$ cat src/rtl/div_pkg.sv
`default_nettype none
// +----------------------------------------------------------------------+
// | div_pkg : shared types and sizing helpers for the iterative divider   |
// | Revision: 1.0                                                         |
// +----------------------------------------------------------------------+
package div_pkg;

  localparam int DIV_ITER_DEFAULT_WIDTH = 8;

  typedef enum logic [1:0] {
    IDLE   = 2'd0,
    RUN    = 2'd1,
    FINISH = 2'd2
  } div_state_e;

  // Counter must be able to hold the value WIDTH itself.
  function automatic int div_cnt_width(input int w);
    return $clog2(w + 1);
  endfunction

endpackage
`default_nettype wire

$ cat src/rtl/fa_nbit.sv
`default_nettype none
// +----------------------------------------------------------------------+
// | fa_nbit : parametrised N-bit ripple-carry adder (sum and carry-out)   |
// | Revision: 1.0                                                         |
// +----------------------------------------------------------------------+
module fa_nbit #(
  parameter int N = 9
) (
  input  logic [N-1:0] i_a,
  input  logic [N-1:0] i_b,
  input  logic         i_cin,
  output logic [N-1:0] o_sum,
  output logic         o_cout
);

  logic w_carry;

  always_comb begin
    o_sum   = '0;
    w_carry = i_cin;
    for (int i = 0; i < N; i++) begin
      o_sum[i] = i_a[i] ^ i_b[i] ^ w_carry;
      w_carry  = (i_a[i] & i_b[i]) | (w_carry & (i_a[i] ^ i_b[i]));
    end
    o_cout = w_carry;
  end

endmodule
`default_nettype wire

$ cat src/rtl/div_iter_n.sv
`default_nettype none
// +----------------------------------------------------------------------+
// | div_iter_n : multi-cycle restoring divider, one quotient bit / clock  |
// | Optional two's-complement mode: define DIV_ITER_SIGNED_EN             |
// | Revision: 1.0                                                         |
// +----------------------------------------------------------------------+
module div_iter_n
  import div_pkg::*;
#(
  parameter int WIDTH = DIV_ITER_DEFAULT_WIDTH
) (
  input  logic             clk,
  input  logic             reset,
  input  logic             start,
  input  logic [WIDTH-1:0] dividend,
  input  logic [WIDTH-1:0] divisor,
  output logic             busy,
  output logic             done,
  output logic [WIDTH-1:0] quotient,
  output logic [WIDTH-1:0] remainder,
  output logic             div_by_zero
);

  localparam int            CW         = div_cnt_width(WIDTH);
  localparam logic [CW-1:0] C_CNT_LOAD = CW'(WIDTH);
  localparam logic [CW-1:0] C_CNT_ONE  = CW'(1);

  div_state_e       r_state;
  div_state_e       w_state_nxt;
  logic [WIDTH:0]   r_rem;
  logic [WIDTH-1:0] r_quo;
  logic [WIDTH-1:0] r_dvs;
  logic [CW-1:0]    r_cnt;
  logic             r_zero;
  logic [WIDTH-1:0] r_quotient;
  logic [WIDTH-1:0] r_remainder;
  logic             r_dbz;

  logic             w_accept;
  logic             w_last;
  logic [WIDTH:0]   w_rs;
  logic [WIDTH:0]   w_diff;
  logic [WIDTH:0]   w_rem_step;
  logic             w_cout;
  logic [WIDTH-1:0] w_quo_step;
  logic [WIDTH-1:0] w_dvd_in;
  logic [WIDTH-1:0] w_dvs_in;
  logic [WIDTH-1:0] w_q_fin;
  logic [WIDTH-1:0] w_r_fin;
  logic [WIDTH-1:0] w_r_zero;
  logic             w_unused_rem_msb;

  assign w_accept = (r_state == IDLE) && start;
  assign w_last   = (r_state == RUN) && (r_cnt == C_CNT_ONE);

  assign w_rs = {r_rem[WIDTH-1:0], r_quo[WIDTH-1]};

  fa_nbit #(
    .N (WIDTH + 1)
  ) u_trial_sub (
    .i_a    (w_rs),
    .i_b    (~{1'b0, r_dvs}),
    .i_cin  (1'b1),
    .o_sum  (w_diff),
    .o_cout (w_cout)
  );

  assign w_rem_step = w_cout ? w_diff : w_rs;
  assign w_quo_step = {r_quo[WIDTH-2:0], w_cout};

  // The top bit of R only absorbs the trial-subtraction width; it is always 0 once stored.
  assign w_unused_rem_msb = r_rem[WIDTH];

`ifdef DIV_ITER_SIGNED_EN
  logic r_sq;
  logic r_sr;

  assign w_dvd_in = dividend[WIDTH-1] ? -dividend : dividend;
  assign w_dvs_in = divisor[WIDTH-1]  ? -divisor  : divisor;
  assign w_q_fin  = r_sq ? -w_quo_step : w_quo_step;
  assign w_r_fin  = r_sr ? -w_rem_step[WIDTH-1:0] : w_rem_step[WIDTH-1:0];
  assign w_r_zero = r_sr ? -r_quo : r_quo;

  always_ff @(posedge clk) begin
    if (reset) begin
      r_sq <= 1'b0;
      r_sr <= 1'b0;
    end else if (w_accept) begin
      r_sq <= dividend[WIDTH-1] ^ divisor[WIDTH-1];
      r_sr <= dividend[WIDTH-1];
    end
  end
`else
  assign w_dvd_in = dividend;
  assign w_dvs_in = divisor;
  assign w_q_fin  = w_quo_step;
  assign w_r_fin  = w_rem_step[WIDTH-1:0];
  assign w_r_zero = r_quo;
`endif

  always_ff @(posedge clk) begin
    if (reset) begin
      r_state <= IDLE;
    end else begin
      r_state <= w_state_nxt;
    end
  end

  always_comb begin
    w_state_nxt = r_state;
    case (r_state)
      IDLE:    if (start) w_state_nxt = RUN;
      RUN:     if (r_cnt == C_CNT_ONE) w_state_nxt = FINISH;
      FINISH:  w_state_nxt = IDLE;
      default: w_state_nxt = IDLE;
    endcase
  end

  // A zero divisor spends a single frozen RUN cycle so done lands in cycle 3.
  // Results are written on the edge into FINISH so they are valid alongside done.
  always_ff @(posedge clk) begin
    if (reset) begin
      r_rem       <= '0;
      r_quo       <= '0;
      r_dvs       <= '0;
      r_cnt       <= '0;
      r_zero      <= 1'b0;
      r_quotient  <= '0;
      r_remainder <= '0;
      r_dbz       <= 1'b0;
    end else if (w_accept) begin
      r_rem  <= '0;
      r_quo  <= w_dvd_in;
      r_dvs  <= w_dvs_in;
      r_zero <= (divisor == '0);
      r_cnt  <= (divisor == '0) ? C_CNT_ONE : C_CNT_LOAD;
    end else if (r_state == RUN) begin
      r_cnt <= r_cnt - C_CNT_ONE;
      if (!r_zero) begin
        r_rem <= w_rem_step;
        r_quo <= w_quo_step;
      end
      if (w_last) begin
        if (r_zero) begin
          r_quotient  <= '1;
          r_remainder <= w_r_zero;
          r_dbz       <= 1'b1;
        end else begin
          r_quotient  <= w_q_fin;
          r_remainder <= w_r_fin;
          r_dbz       <= 1'b0;
        end
      end
    end
  end

  assign busy        = (r_state != IDLE);
  assign done        = (r_state == FINISH);
  assign quotient    = r_quotient;
  assign remainder   = r_remainder;
  assign div_by_zero = r_dbz;

endmodule
`default_nettype wire
$ cat config.mk
export PLATFORM = ihp-sg13g2
export DESIGN_NAME = div_iter_n
export DESIGN_NICKNAME = d
export VERILOG_FILES = /design/src/rtl/div_pkg.sv /design/src/rtl/fa_nbit.sv /design/src/rtl/div_iter_n.sv
export SDC_FILE = /design/constraint.sdc
export NUM_CORES = 1
export LEC_CHECK = 0
export ABC_AREA = 1
export BUFFER_PORTS_ARGS = -buffer_cell sg13g2_buf_2
export CAP_MARGIN = 15
export CORE_UTILIZATION = 55
export CTS_CLUSTER_DIAMETER = 30
export DETAILED_ROUTE_END_ITERATION = 7
export PLACE_DENSITY = 0.79
export SKIP_CTS_REPAIR_TIMING = 1
export SYNTH_ARGS = -nofsm -noshare
export SYNTH_HDL_FRONTEND = slang
export SYNTH_SLANG_ARGS = --single-unit
$ cat constraint.sdc
create_clock -name clk -period 1.8 [get_ports clk]
set_clock_uncertainty 0.1 [all_clocks]
set_input_delay 0.09 -clock clk [delete_from_list [all_inputs] [get_ports clk]]
set_output_delay 0.09 -clock clk [all_outputs]
set_load 0.005 [all_outputs]
==> impl_metrics.yaml, run 1 <==
global_route:
  grt_pass1_wl_um: 13200
  antenna_found_initial: 0
  grt_max_degree: 9
  globalRoute.totalOverflow: 0
  grt.total_usage_pct: 7.45
  first_global_vias: 2252
timing:
  relSlewSlack_pct: 85.4
  drv_fanout: 0
  fin_crit_sh_pct: 92.8
  whs_ns: 0.00963
  setup_viol: 0
  worst_pin_slew_ns: 0.366
  drv_slew: 0
  setup_ws_ns: 0.130
  min_period_ns: 1.67
  clock.fmax_ghz: 0.599
  hold_viol: 0
  fin_tns_setup_ns: 0
critical_path:
  required_ns: 1.81
  critPathCaptureType: "flop"
  critical_path_class: "flop to flop"
  cp.arrival_ns: 1.68
  startpoint_type: "flop"
  path_max_fanout: 8
power:
  p_clk_share_pct: 16.3
  p_comb_share_pct: 20.1
  p_sw_mw: 0.562
  finalPower_mw: 2.51
  max-vdd-ir-drop_mv: 2.98
  p_leak_nw: 162
  p_seq_share_pct: 63.7
  swShare_pct: 22.4
  p_int_mw: 1.95
  p_per_area_nw_per_um2: 443
synthesis:
  netlist_top_cells_area: "dfrbpq_1, a21oi_1, nand2_1, o21ai_1, xnor2_1"
  synth_top_area_cell: "dfrbpq_1"
  ys_ff_latch: 48
  yosysWarnings: 1
  yosys_most_used_dff: "dfrbpq_1"
  syn_inst: 293
  synthesis.area_um2: 4520
  ys_seq_area_share_pct: 52.0
  synth.distinct_cells: 28
  synth.avg_cell_area_um2: 15.4
  synth_top_area_share_pct: 52.0
die:
  io_pins: 38
  die_h_um: 126
  die-area_um2: 15800
  rows: 23
  tap_cells: 0
  start_util_pct: 57.6
  core_area_um2: 7850
  die_w_um: 126
routing:
  finalWirelength_um: 8370
  vias: 2232
  metal4_length_um: 345
  wl_metal2_um: 4540
  dr.pass1.iters: 4
  drc_errors: 0
  vias_per_cell: 5.40
  postRouteAntennaNets: 0
  first_iter_violations: 133
  wl_per_cell_um: 20.3
  wl_metal3_um: 3490
min_path:
  worst_hold_path_type: "input port to flop"
run_status:
  status: "finished clean"
cells_and_area:
  n_antenna_cell: 0
  fin_util_pct: 72.2
  area_growth_pct: 25.3
  layout.nets: 434
  final_cell_mix: "nand2_1, tiehi, dfrbpq_1"
  nFillCells: 398
  layout_commonest_cell: "nand2_1"
  instances_no_fill: 413
  stdcell_area_um2: 5660
  drive_gt1_share_pct: 17.2
clock_network:
  cts_sinks: 48
  numCtsBuffers: 9
  clockBufferDepth: 2
  cts_tree: "done"
  ctsHtreeMaxLevel: 3
  clk_pin_slew_ns: 0.05
  cts-root-buf: "buf_4"
  clock_latency_ns: 0.23
placement:
  gp_congestion: 0.492
  placed_cell_area_um2: 5230
  port_buffers: 37
  placed_cells: 383
  dp_hpwl_um: 6310
  pre_cts_slack_ns: 0.0472
run:
  drv_cap: 0
[power by group through the flow]
stage / logic, mW / registers (mW) / clock network [mW]
final: 0.503 / 1.60 / 0.408
after global routing: 0.572 / 1.60 / 0.456
after CTS: 0.454 / 1.60 / 0.419
after detailed placement: 0.452 / 1.62 / 0
after global placement: 0.440 / 1.61 / 0
after floorplan: 0.350 / 1.60 / 0
[kinds of logic after synthesis]
kind of cell | Yosys count | synth area share (%)
compound gates | 93 | 20.2
xor+xnor | 12 | 3.85
buf+inv | 42 | 6.10
flops | 48 | 52.0
other cells | 1 | 0.161
simple gates | 97 | 17.7
[per-layer routing]
metal	global-route usage, %	part of all wire [%]	up-vias
Metal5	0	0	-
Metal4	0.302	4.1	0
Metal3	11.7	42	58
Metal2	18.7	54	964
Metal1	-	-	1210
[cell type report]
class                   count  area (µm²)  share of cell area (%)
flip-flops and latches     48        2360                    41.6
repair buffers             77         780                    13.8
clock buffers               9         131                    2.31
tie cells                  48         348                    6.15
multi-input cells         202        1890                    33.3
inverters                  29         165                    2.91
[registers in the layout, indices dropped and copies added (netlist names)]
register	cells
remainder	8
r_cnt	4
div_by_zero	1
r_quo	8
r_state	2
quotient	8
r_dvs	8
r_rem	8
r_zero	1
[worst max-delay path: stages (launching register included)]
cell	delay (ns)
dfrbpq_1	0.24
xnor2_1	0.14
nand2_1	0.09
nand2_2	0.05
nand2_2	0.05
nand2_2	0.04
nand2_2	0.05
nand2_2	0.04
nand2_2	0.05
nand2_2	0.05
nand2_2	0.05
nand2_2	0.04
nand2_2	0.06
nand2_2	0.06
buf_4	0.12
nand2_1	0.05
o21ai_1	0.06
nand2_1	0.09
nand2_1	0.07
a21oi_2	0.05
[Yosys cell counts (2+ instances only)]
library cell / number
a21o_1: 2
a21oi_1: 43
a21oi_2: 6
a221oi_1: 3
a22oi_1: 7
and2_1: 2
buf_1: 12
dfrbpq_1: 48
inv_1: 27
nand2_1: 49
nand2_2: 11
nand3_1: 6
nor2_1: 16
nor2_2: 2
nor2b_1: 2
nor3_1: 3
nor4_1: 2
o21ai_1: 32
xnor2_1: 11
[path summary, 6_finish.rpt]
path | start | endpoint | slack [ns] | depth (start not counted)
setup / recovery | r_rem[1]$_SDFFE_PP0P_ | remainder[2]$_SDFFE_PP0P_ | 0.13 | 19
hold / removal | divisor[0] | r_dvs[0]$_SDFFE_PP0P_ | 0.01 | 3
setup reg to reg | r_rem[1]$_SDFFE_PP0P_ | remainder[2]$_SDFFE_PP0P_ | 0.13 | 19
hold reg to reg | remainder[7]$_SDFFE_PP0P_ | remainder[7]$_SDFFE_PP0P_ | 0.21 | 2
Power figures use the tool's default switching activity.
==> inputs of run 2 (changes only) <==
ABC_AREA = unset   (was 1)
PLACE_DENSITY = 0.77   (was 0.79)
==> run 2 against run 1 <==
  * The run now ends with negative setup slack unresolved
  * Count of clock-buffer cells in the layout stayed put
  * Largest cell class is now multi-input gates
  * Sequential share of layout area is 6.6 points lower
  * Hold slack better by 0.20 ns
  * Die area is 12% higher
==> impl_metrics.yaml, run 2 <==
die:
  tap_cells: 0
  start_util_pct: 57.5
  core_area_um2: 9210
  die_w_um: 133
  die-area_um2: 17700
  io_pins: 38
  die_h_um: 133
  rows: 25
critical_path:
  startpoint_type: "flop"
  critical_path_class: "flop to flop"
  path_max_fanout: 4
  reg2reg_from: "r_dvs[1]$_SDFFE_PP0P_"
  cp.arrival_ns: 1.80
  r2r_end: "r_rem[7]$_SDFFE_PP0P_"
  critPathCaptureType: "flop"
  required_ns: 1.79
  startpoint: "r_dvs[1]$_SDFFE_PP0P_"
  rrSetupSlack_ns: -0.01
  reg2reg_depth: 12
power:
  p_per_area_nw_per_um2: 362
  p_leak_nw: 187
  max-vdd-ir-drop_mv: 6.45
timing:
  worst_pin_slew_ns: 0.419
  setup_viol: 1
  drv_slew: 0
  fin_crit_sh_pct: 101
  hold_viol: 0
  whs_ns: 0.208
  relSlewSlack_pct: 83.3
  rsz0062_at_grt: "true"
  min_period_ns: 1.81
  setup_ws_ns: -0.0119
  fin_tns_setup_ns: -0.0119
  drv_fanout: 0
  clock.fmax_ghz: 0.552
run:
  drv_cap: 0
routing:
  drc_errors: 0
  vias_per_cell: 5.81
  dr.pass1.iters: 5
  vias: 2939
  postRouteAntennaNets: 0
  finalWirelength_um: 10800
  first_iter_violations: 197
  wl_per_cell_um: 21.3
synthesis:
  synth_top_area_cell: "dfrbpq_1"
  yosysWarnings: 1
  synthesis.area_um2: 5290
  ys_seq_area_share_pct: 44.4
  synth.avg_cell_area_um2: 14.9
  netlist_top_cells_area: "dfrbpq_1, nand2_1, nor3_1, a21oi_1, o21ai_1"
  synthTopCellsByCount: "nand2_1, dfrbpq_1, nor3_1"
  synth_most_common_cell: "nand2_1"
  yosys_most_used_dff: "dfrbpq_1"
  ys_ff_latch: 48
  synth_top_area_share_pct: 44.4
  synth.distinct_cells: 33
  syn_inst: 355
global_route:
  first_global_vias: 2785
  grt.total_usage_pct: 8.27
  antenna_found_initial: 0
  globalRoute.totalOverflow: 0
  grt_pass1_wl_um: 16800
  grt_max_degree: 9
placement:
  placed_cell_area_um2: 6170
  gp_congestion: 0.502
  port_buffers: 37
  placed_cells: 471
  pre_cts_slack_ns: -0.00271
  dp_hpwl_um: 8230
clock_network:
  clk_pin_slew_ns: 0.05
  clockBufferDepth: 2
  cts_tree: "done"
  numCtsBuffers: 9
  cts-root-buf: "buf_4"
  clock_latency_ns: 0.23
  ctsHtreeMaxLevel: 3
  cts_sinks: 48
run_status:
  status: "finished, violations left"
  violations: "negative setup slack"
min_path:
  min-delay-start: "remainder[1]$_SDFFE_PP0P_"
  holdPathStages: 2
  holdPathEnd: "remainder[1]$_SDFFE_PP0P_"
  worst_hold_path_type: "flop to flop"
cells_and_area:
  stdcell_area_um2: 6730
  layout.nets: 527
  drive_gt1_share_pct: 14.8
  area_growth_pct: 27.2
  n_antenna_cell: 0
  instances_no_fill: 506
  final_cell_mix: "nand2_1, tiehi, buf_1"
  layout_commonest_cell: "nand2_1"
[run 2: changes by cell type in the layout (fill, tap and decap cells not counted), moves of 13 or more]
cell	change
buf_1	+26
inv_1	-18
nor3_1	+27
nor2_1	+13
a21oi_1	-14
[run 2: how the worst max path moves through the flow]
stage	endpoint	slack, ns	cells past startpoint
detailed placement	r_rem[7]$_SDFFE_PP0P_	-0.003	12
finish	r_rem[7]$_SDFFE_PP0P_	-0.01	12
global route	r_rem[7]$_SDFFE_PP0P_	-0.16	12
global placement	r_rem[7]$_SDFFE_PP0P_	0.07	12
floorplan	remainder[4]$_SDFFE_PP0P_	0.10	9
CTS	r_rem[7]$_SDFFE_PP0P_	-0.03	12
[run 2: cells by family after synthesis]
| kind of cell | count (synthesis) | share of synthesized area [%] |
|---|---|---|
| flops | 48 | 44.4 |
| compound gates | 88 | 17.7 |
| xor+xnor | 10 | 2.74 |
| mux | 7 | 2.40 |
| buf+inv | 27 | 4.42 |
| other cells | 1 | 0.137 |
| simple gates | 174 | 28.2 |
[run 2: power by group]
| part | switching, mW | internal, mW |
|---|---|---|
| sequential | 0.0366 | 1.51 |
| clock | 0.224 | 0.184 |
| combinational | 0.248 | 0.235 |
[run 2: final cells by class]
cell class | instances | area, µm²
repair buffers | 113 | 1080
clock buffers | 9 | 131
inverters | 9 | 49.0
flip-flops and latches | 48 | 2360
fillers | 458 | 2480
tie cells | 48 | 348
multi-input cells | 279 | 2760
[run 2: worst max-delay path, stage by stage, from the launching register on]
cell and delay (ns):
dfrbpq_2 0.20, nand2b_1 0.10, a221oi_1 0.14, buf_2 0.12, o21ai_1 0.08, a21o_2 0.17, buf_2 0.08, a221oi_1 0.17
nor4_2 0.08, buf_2 0.10, a21o_1 0.11, a21o_1 0.12, a221oi_1 0.11
[run 2: through the flow]
step,utilization (%),total power [mW]
after floorplan,-,1.84
after global placement,67.0,1.97
after detailed placement,67.0,1.98
after CTS,68.4,2.39
after global routing,73.1,2.54
final,73.1,2.44
[run 2: layer usage]
| metal | part of all wire [%] | track usage (%) | vias to the layer above | wire (µm) |
|---|---|---|---|---|
| Metal2 | 56 | 22.0 | 1306 | 6090 |
| Metal3 | 40 | 12.3 | 85 | 4300 |
| Metal1 | - | - | 1546 | - |
| Metal5 | 0.019 | 0 | - | 2 |
| Metal4 | 3.7 | 0 | 2 | 402 |
==> inputs of run 3 (changes only) <==
CTS_BUF_LIST = sg13g2_buf_2   (was unset)
==> run 3 against run 2 <==
  * Largest cell class unchanged
  * Critical path type unchanged
  * Critical path depth unchanged
  * Largest power group unchanged
  * Routed wire length up 1.2%
  * Utilization down 0.14 points
  * Sequential power about the same
  * Count of clock-buffer cells in the layout unchanged
  * First-iteration DRC count up 32%
  * Hold slack better by 0.00090 ns
  * Sequential share of layout area up 0.093 points
  * The run still ends with negative setup slack unresolved
  * Clock power down 22%
==> impl_metrics.yaml, run 3 (synthesis results as in run 2) <==
run_status:
  status: "finished, violations left"
  violations: "negative setup slack"
timing:
  fin_crit_sh_pct: 102
  setup_viol: 4
  relSlewSlack_pct: 83.6
  drv_fanout: 0
  setup_ws_ns: -0.0417
  worst_pin_slew_ns: 0.410
  hold_viol: 0
  clock.fmax_ghz: 0.543
  min_period_ns: 1.84
  drv_slew: 0
  rsz0062_at_grt: "true"
die:
  tap_cells: 0
  start_util_pct: 57.5
  die-area_um2: 17700
  io_pins: 38
  core_area_um2: 9210
  die_w_um: 133
  die_h_um: 133
  rows: 25
critical_path:
  cp.arrival_ns: 1.86
  path_max_fanout: 4
  startpoint_type: "flop"
  required_ns: 1.82
  cp.depth: 12
  critPathCaptureType: "flop"
  path_cells: "nand2b_1, a221oi_1, buf_2, o21ai_1, a21o_2, buf_2, a221oi_1, nor4_2, buf_2, a21o_1, a21o_1, a221oi_1"
  worst-path-buf-inv: 3
  reg2reg_depth: 12
  cp_slowest_cell: "dfrbpq_2"
  critical_path_class: "flop to flop"
  crit_family: "compound AO/OA/AOI/OAI gates"
  cpPeakStageDelay_ns: 0.21
power:
  max-vdd-ir-drop_mv: 5.97
  p_leak_nw: 186
  finalPower_mw: 2.35
  p_per_area_nw_per_um2: 350
cells_and_area:
  drive_gt1_share_pct: 16.1
  n_antenna_cell: 0
  layout.nets: 529
  area_growth_pct: 26.9
  nFillCells: 462
  final_cell_mix: "buf_2, nand2_1, buf_1"
  instances_no_fill: 508
  fin_util_pct: 72.9
  layout_commonest_cell: "buf_2"
clock_network:
  clock_latency_ns: 0.26
  numCtsBuffers: 9
  clk_pin_slew_ns: 0.07
  cts_tree: "done"
  clockBufferDepth: 2
  ctsHtreeMaxLevel: 3
  cts-root-buf: "buf_2"
  cts_sinks: 48
routing:
  first_iter_violations: 260
  postRouteAntennaNets: 0
  drc_errors: 0
  vias_per_cell: 5.78
  vias: 2937
  finalWirelength_um: 10900
  dr.pass1.iters: 4
  wl_per_cell_um: 21.5
placement:
  gp_congestion: 0.502
  dp_hpwl_um: 8230
  pre_cts_slack_ns: -0.00271
  placed_cells: 471
  port_buffers: 37
global_route:
  antenna_found_initial: 0
  grt.total_usage_pct: 8.14
  first_global_vias: 2785
  grt_max_degree: 9
  grt_pass1_wl_um: 16600
  globalRoute.totalOverflow: 0
run:
  drv_cap: 0
min_path:
  holdPathStages: 2
  worst_hold_path_type: "flop to flop"
[run 3: cell types whose count changed in the layout (fill, tap and decap cells not counted), moves of 2 or more]
cell     before  now
nor2b_2       0    2
nor2b_1      11    9
nor2_1       29   26
buf_4         9    0
buf_1        48   50
nor2_2        0    3
buf_2        46   55
[run 3: area by class of cell]
cell class              count  area (µm²)  area share (%)
clock buffers               9        81.6            1.22
repair buffers            115        1100            16.3
tie cells                  48         348            5.19
inverters                   9        49.0           0.729
multi-input cells         279        2780            41.4
flip-flops and latches     48        2360            35.1
[run 3: layer usage]
layer / wire (µm) / track usage (%)
Metal5: 10 / 0
Metal4: 590 / 0
Metal3: 4330 / 12.2
Metal2: 6000 / 21.5
[run 3: tightest hold or removal path: stages, from the launching register on]
cell,delay [ns]
dfrbpq_1,0.19
nand2_1,0.04
a21oi_1,0.05
[run 3: through the flow]
step | TNS (ns) | cell area (µm²) | hold WS (ns)
detailed placement | -0.00271 | 6170 | 0.157
finish | -0.0946 | 6720 | 0.209
global placement | 0 | 6170 | 0.154
floorplan | 0 | 5630 | 0.0763
global route | -2.02 | 6720 | 0.226
CTS | -0.0351 | 6250 | -0.119
[run 3: path summary, 6_finish.rpt]
| check | from | endpoint | slack, ns |
|---|---|---|---|
| worst max register to register | r_dvs[1]$_SDFFE_PP0P_ | r_rem[7]$_SDFFE_PP0P_ | -0.04 |
| worst min-delay path | remainder[5]$_SDFFE_PP0P_ | remainder[5]$_SDFFE_PP0P_ | 0.21 |
| worst min register to register | remainder[5]$_SDFFE_PP0P_ | remainder[5]$_SDFFE_PP0P_ | 0.21 |
| worst max-delay path | r_dvs[1]$_SDFFE_PP0P_ | r_rem[7]$_SDFFE_PP0P_ | -0.04 |
[run 3: power breakdown]
group / internal, mW / switching [mW]
registers: 1.50 / 0.0376
logic: 0.241 / 0.256
clock network: 0.0992 / 0.218
total: 1.84 / 0.511
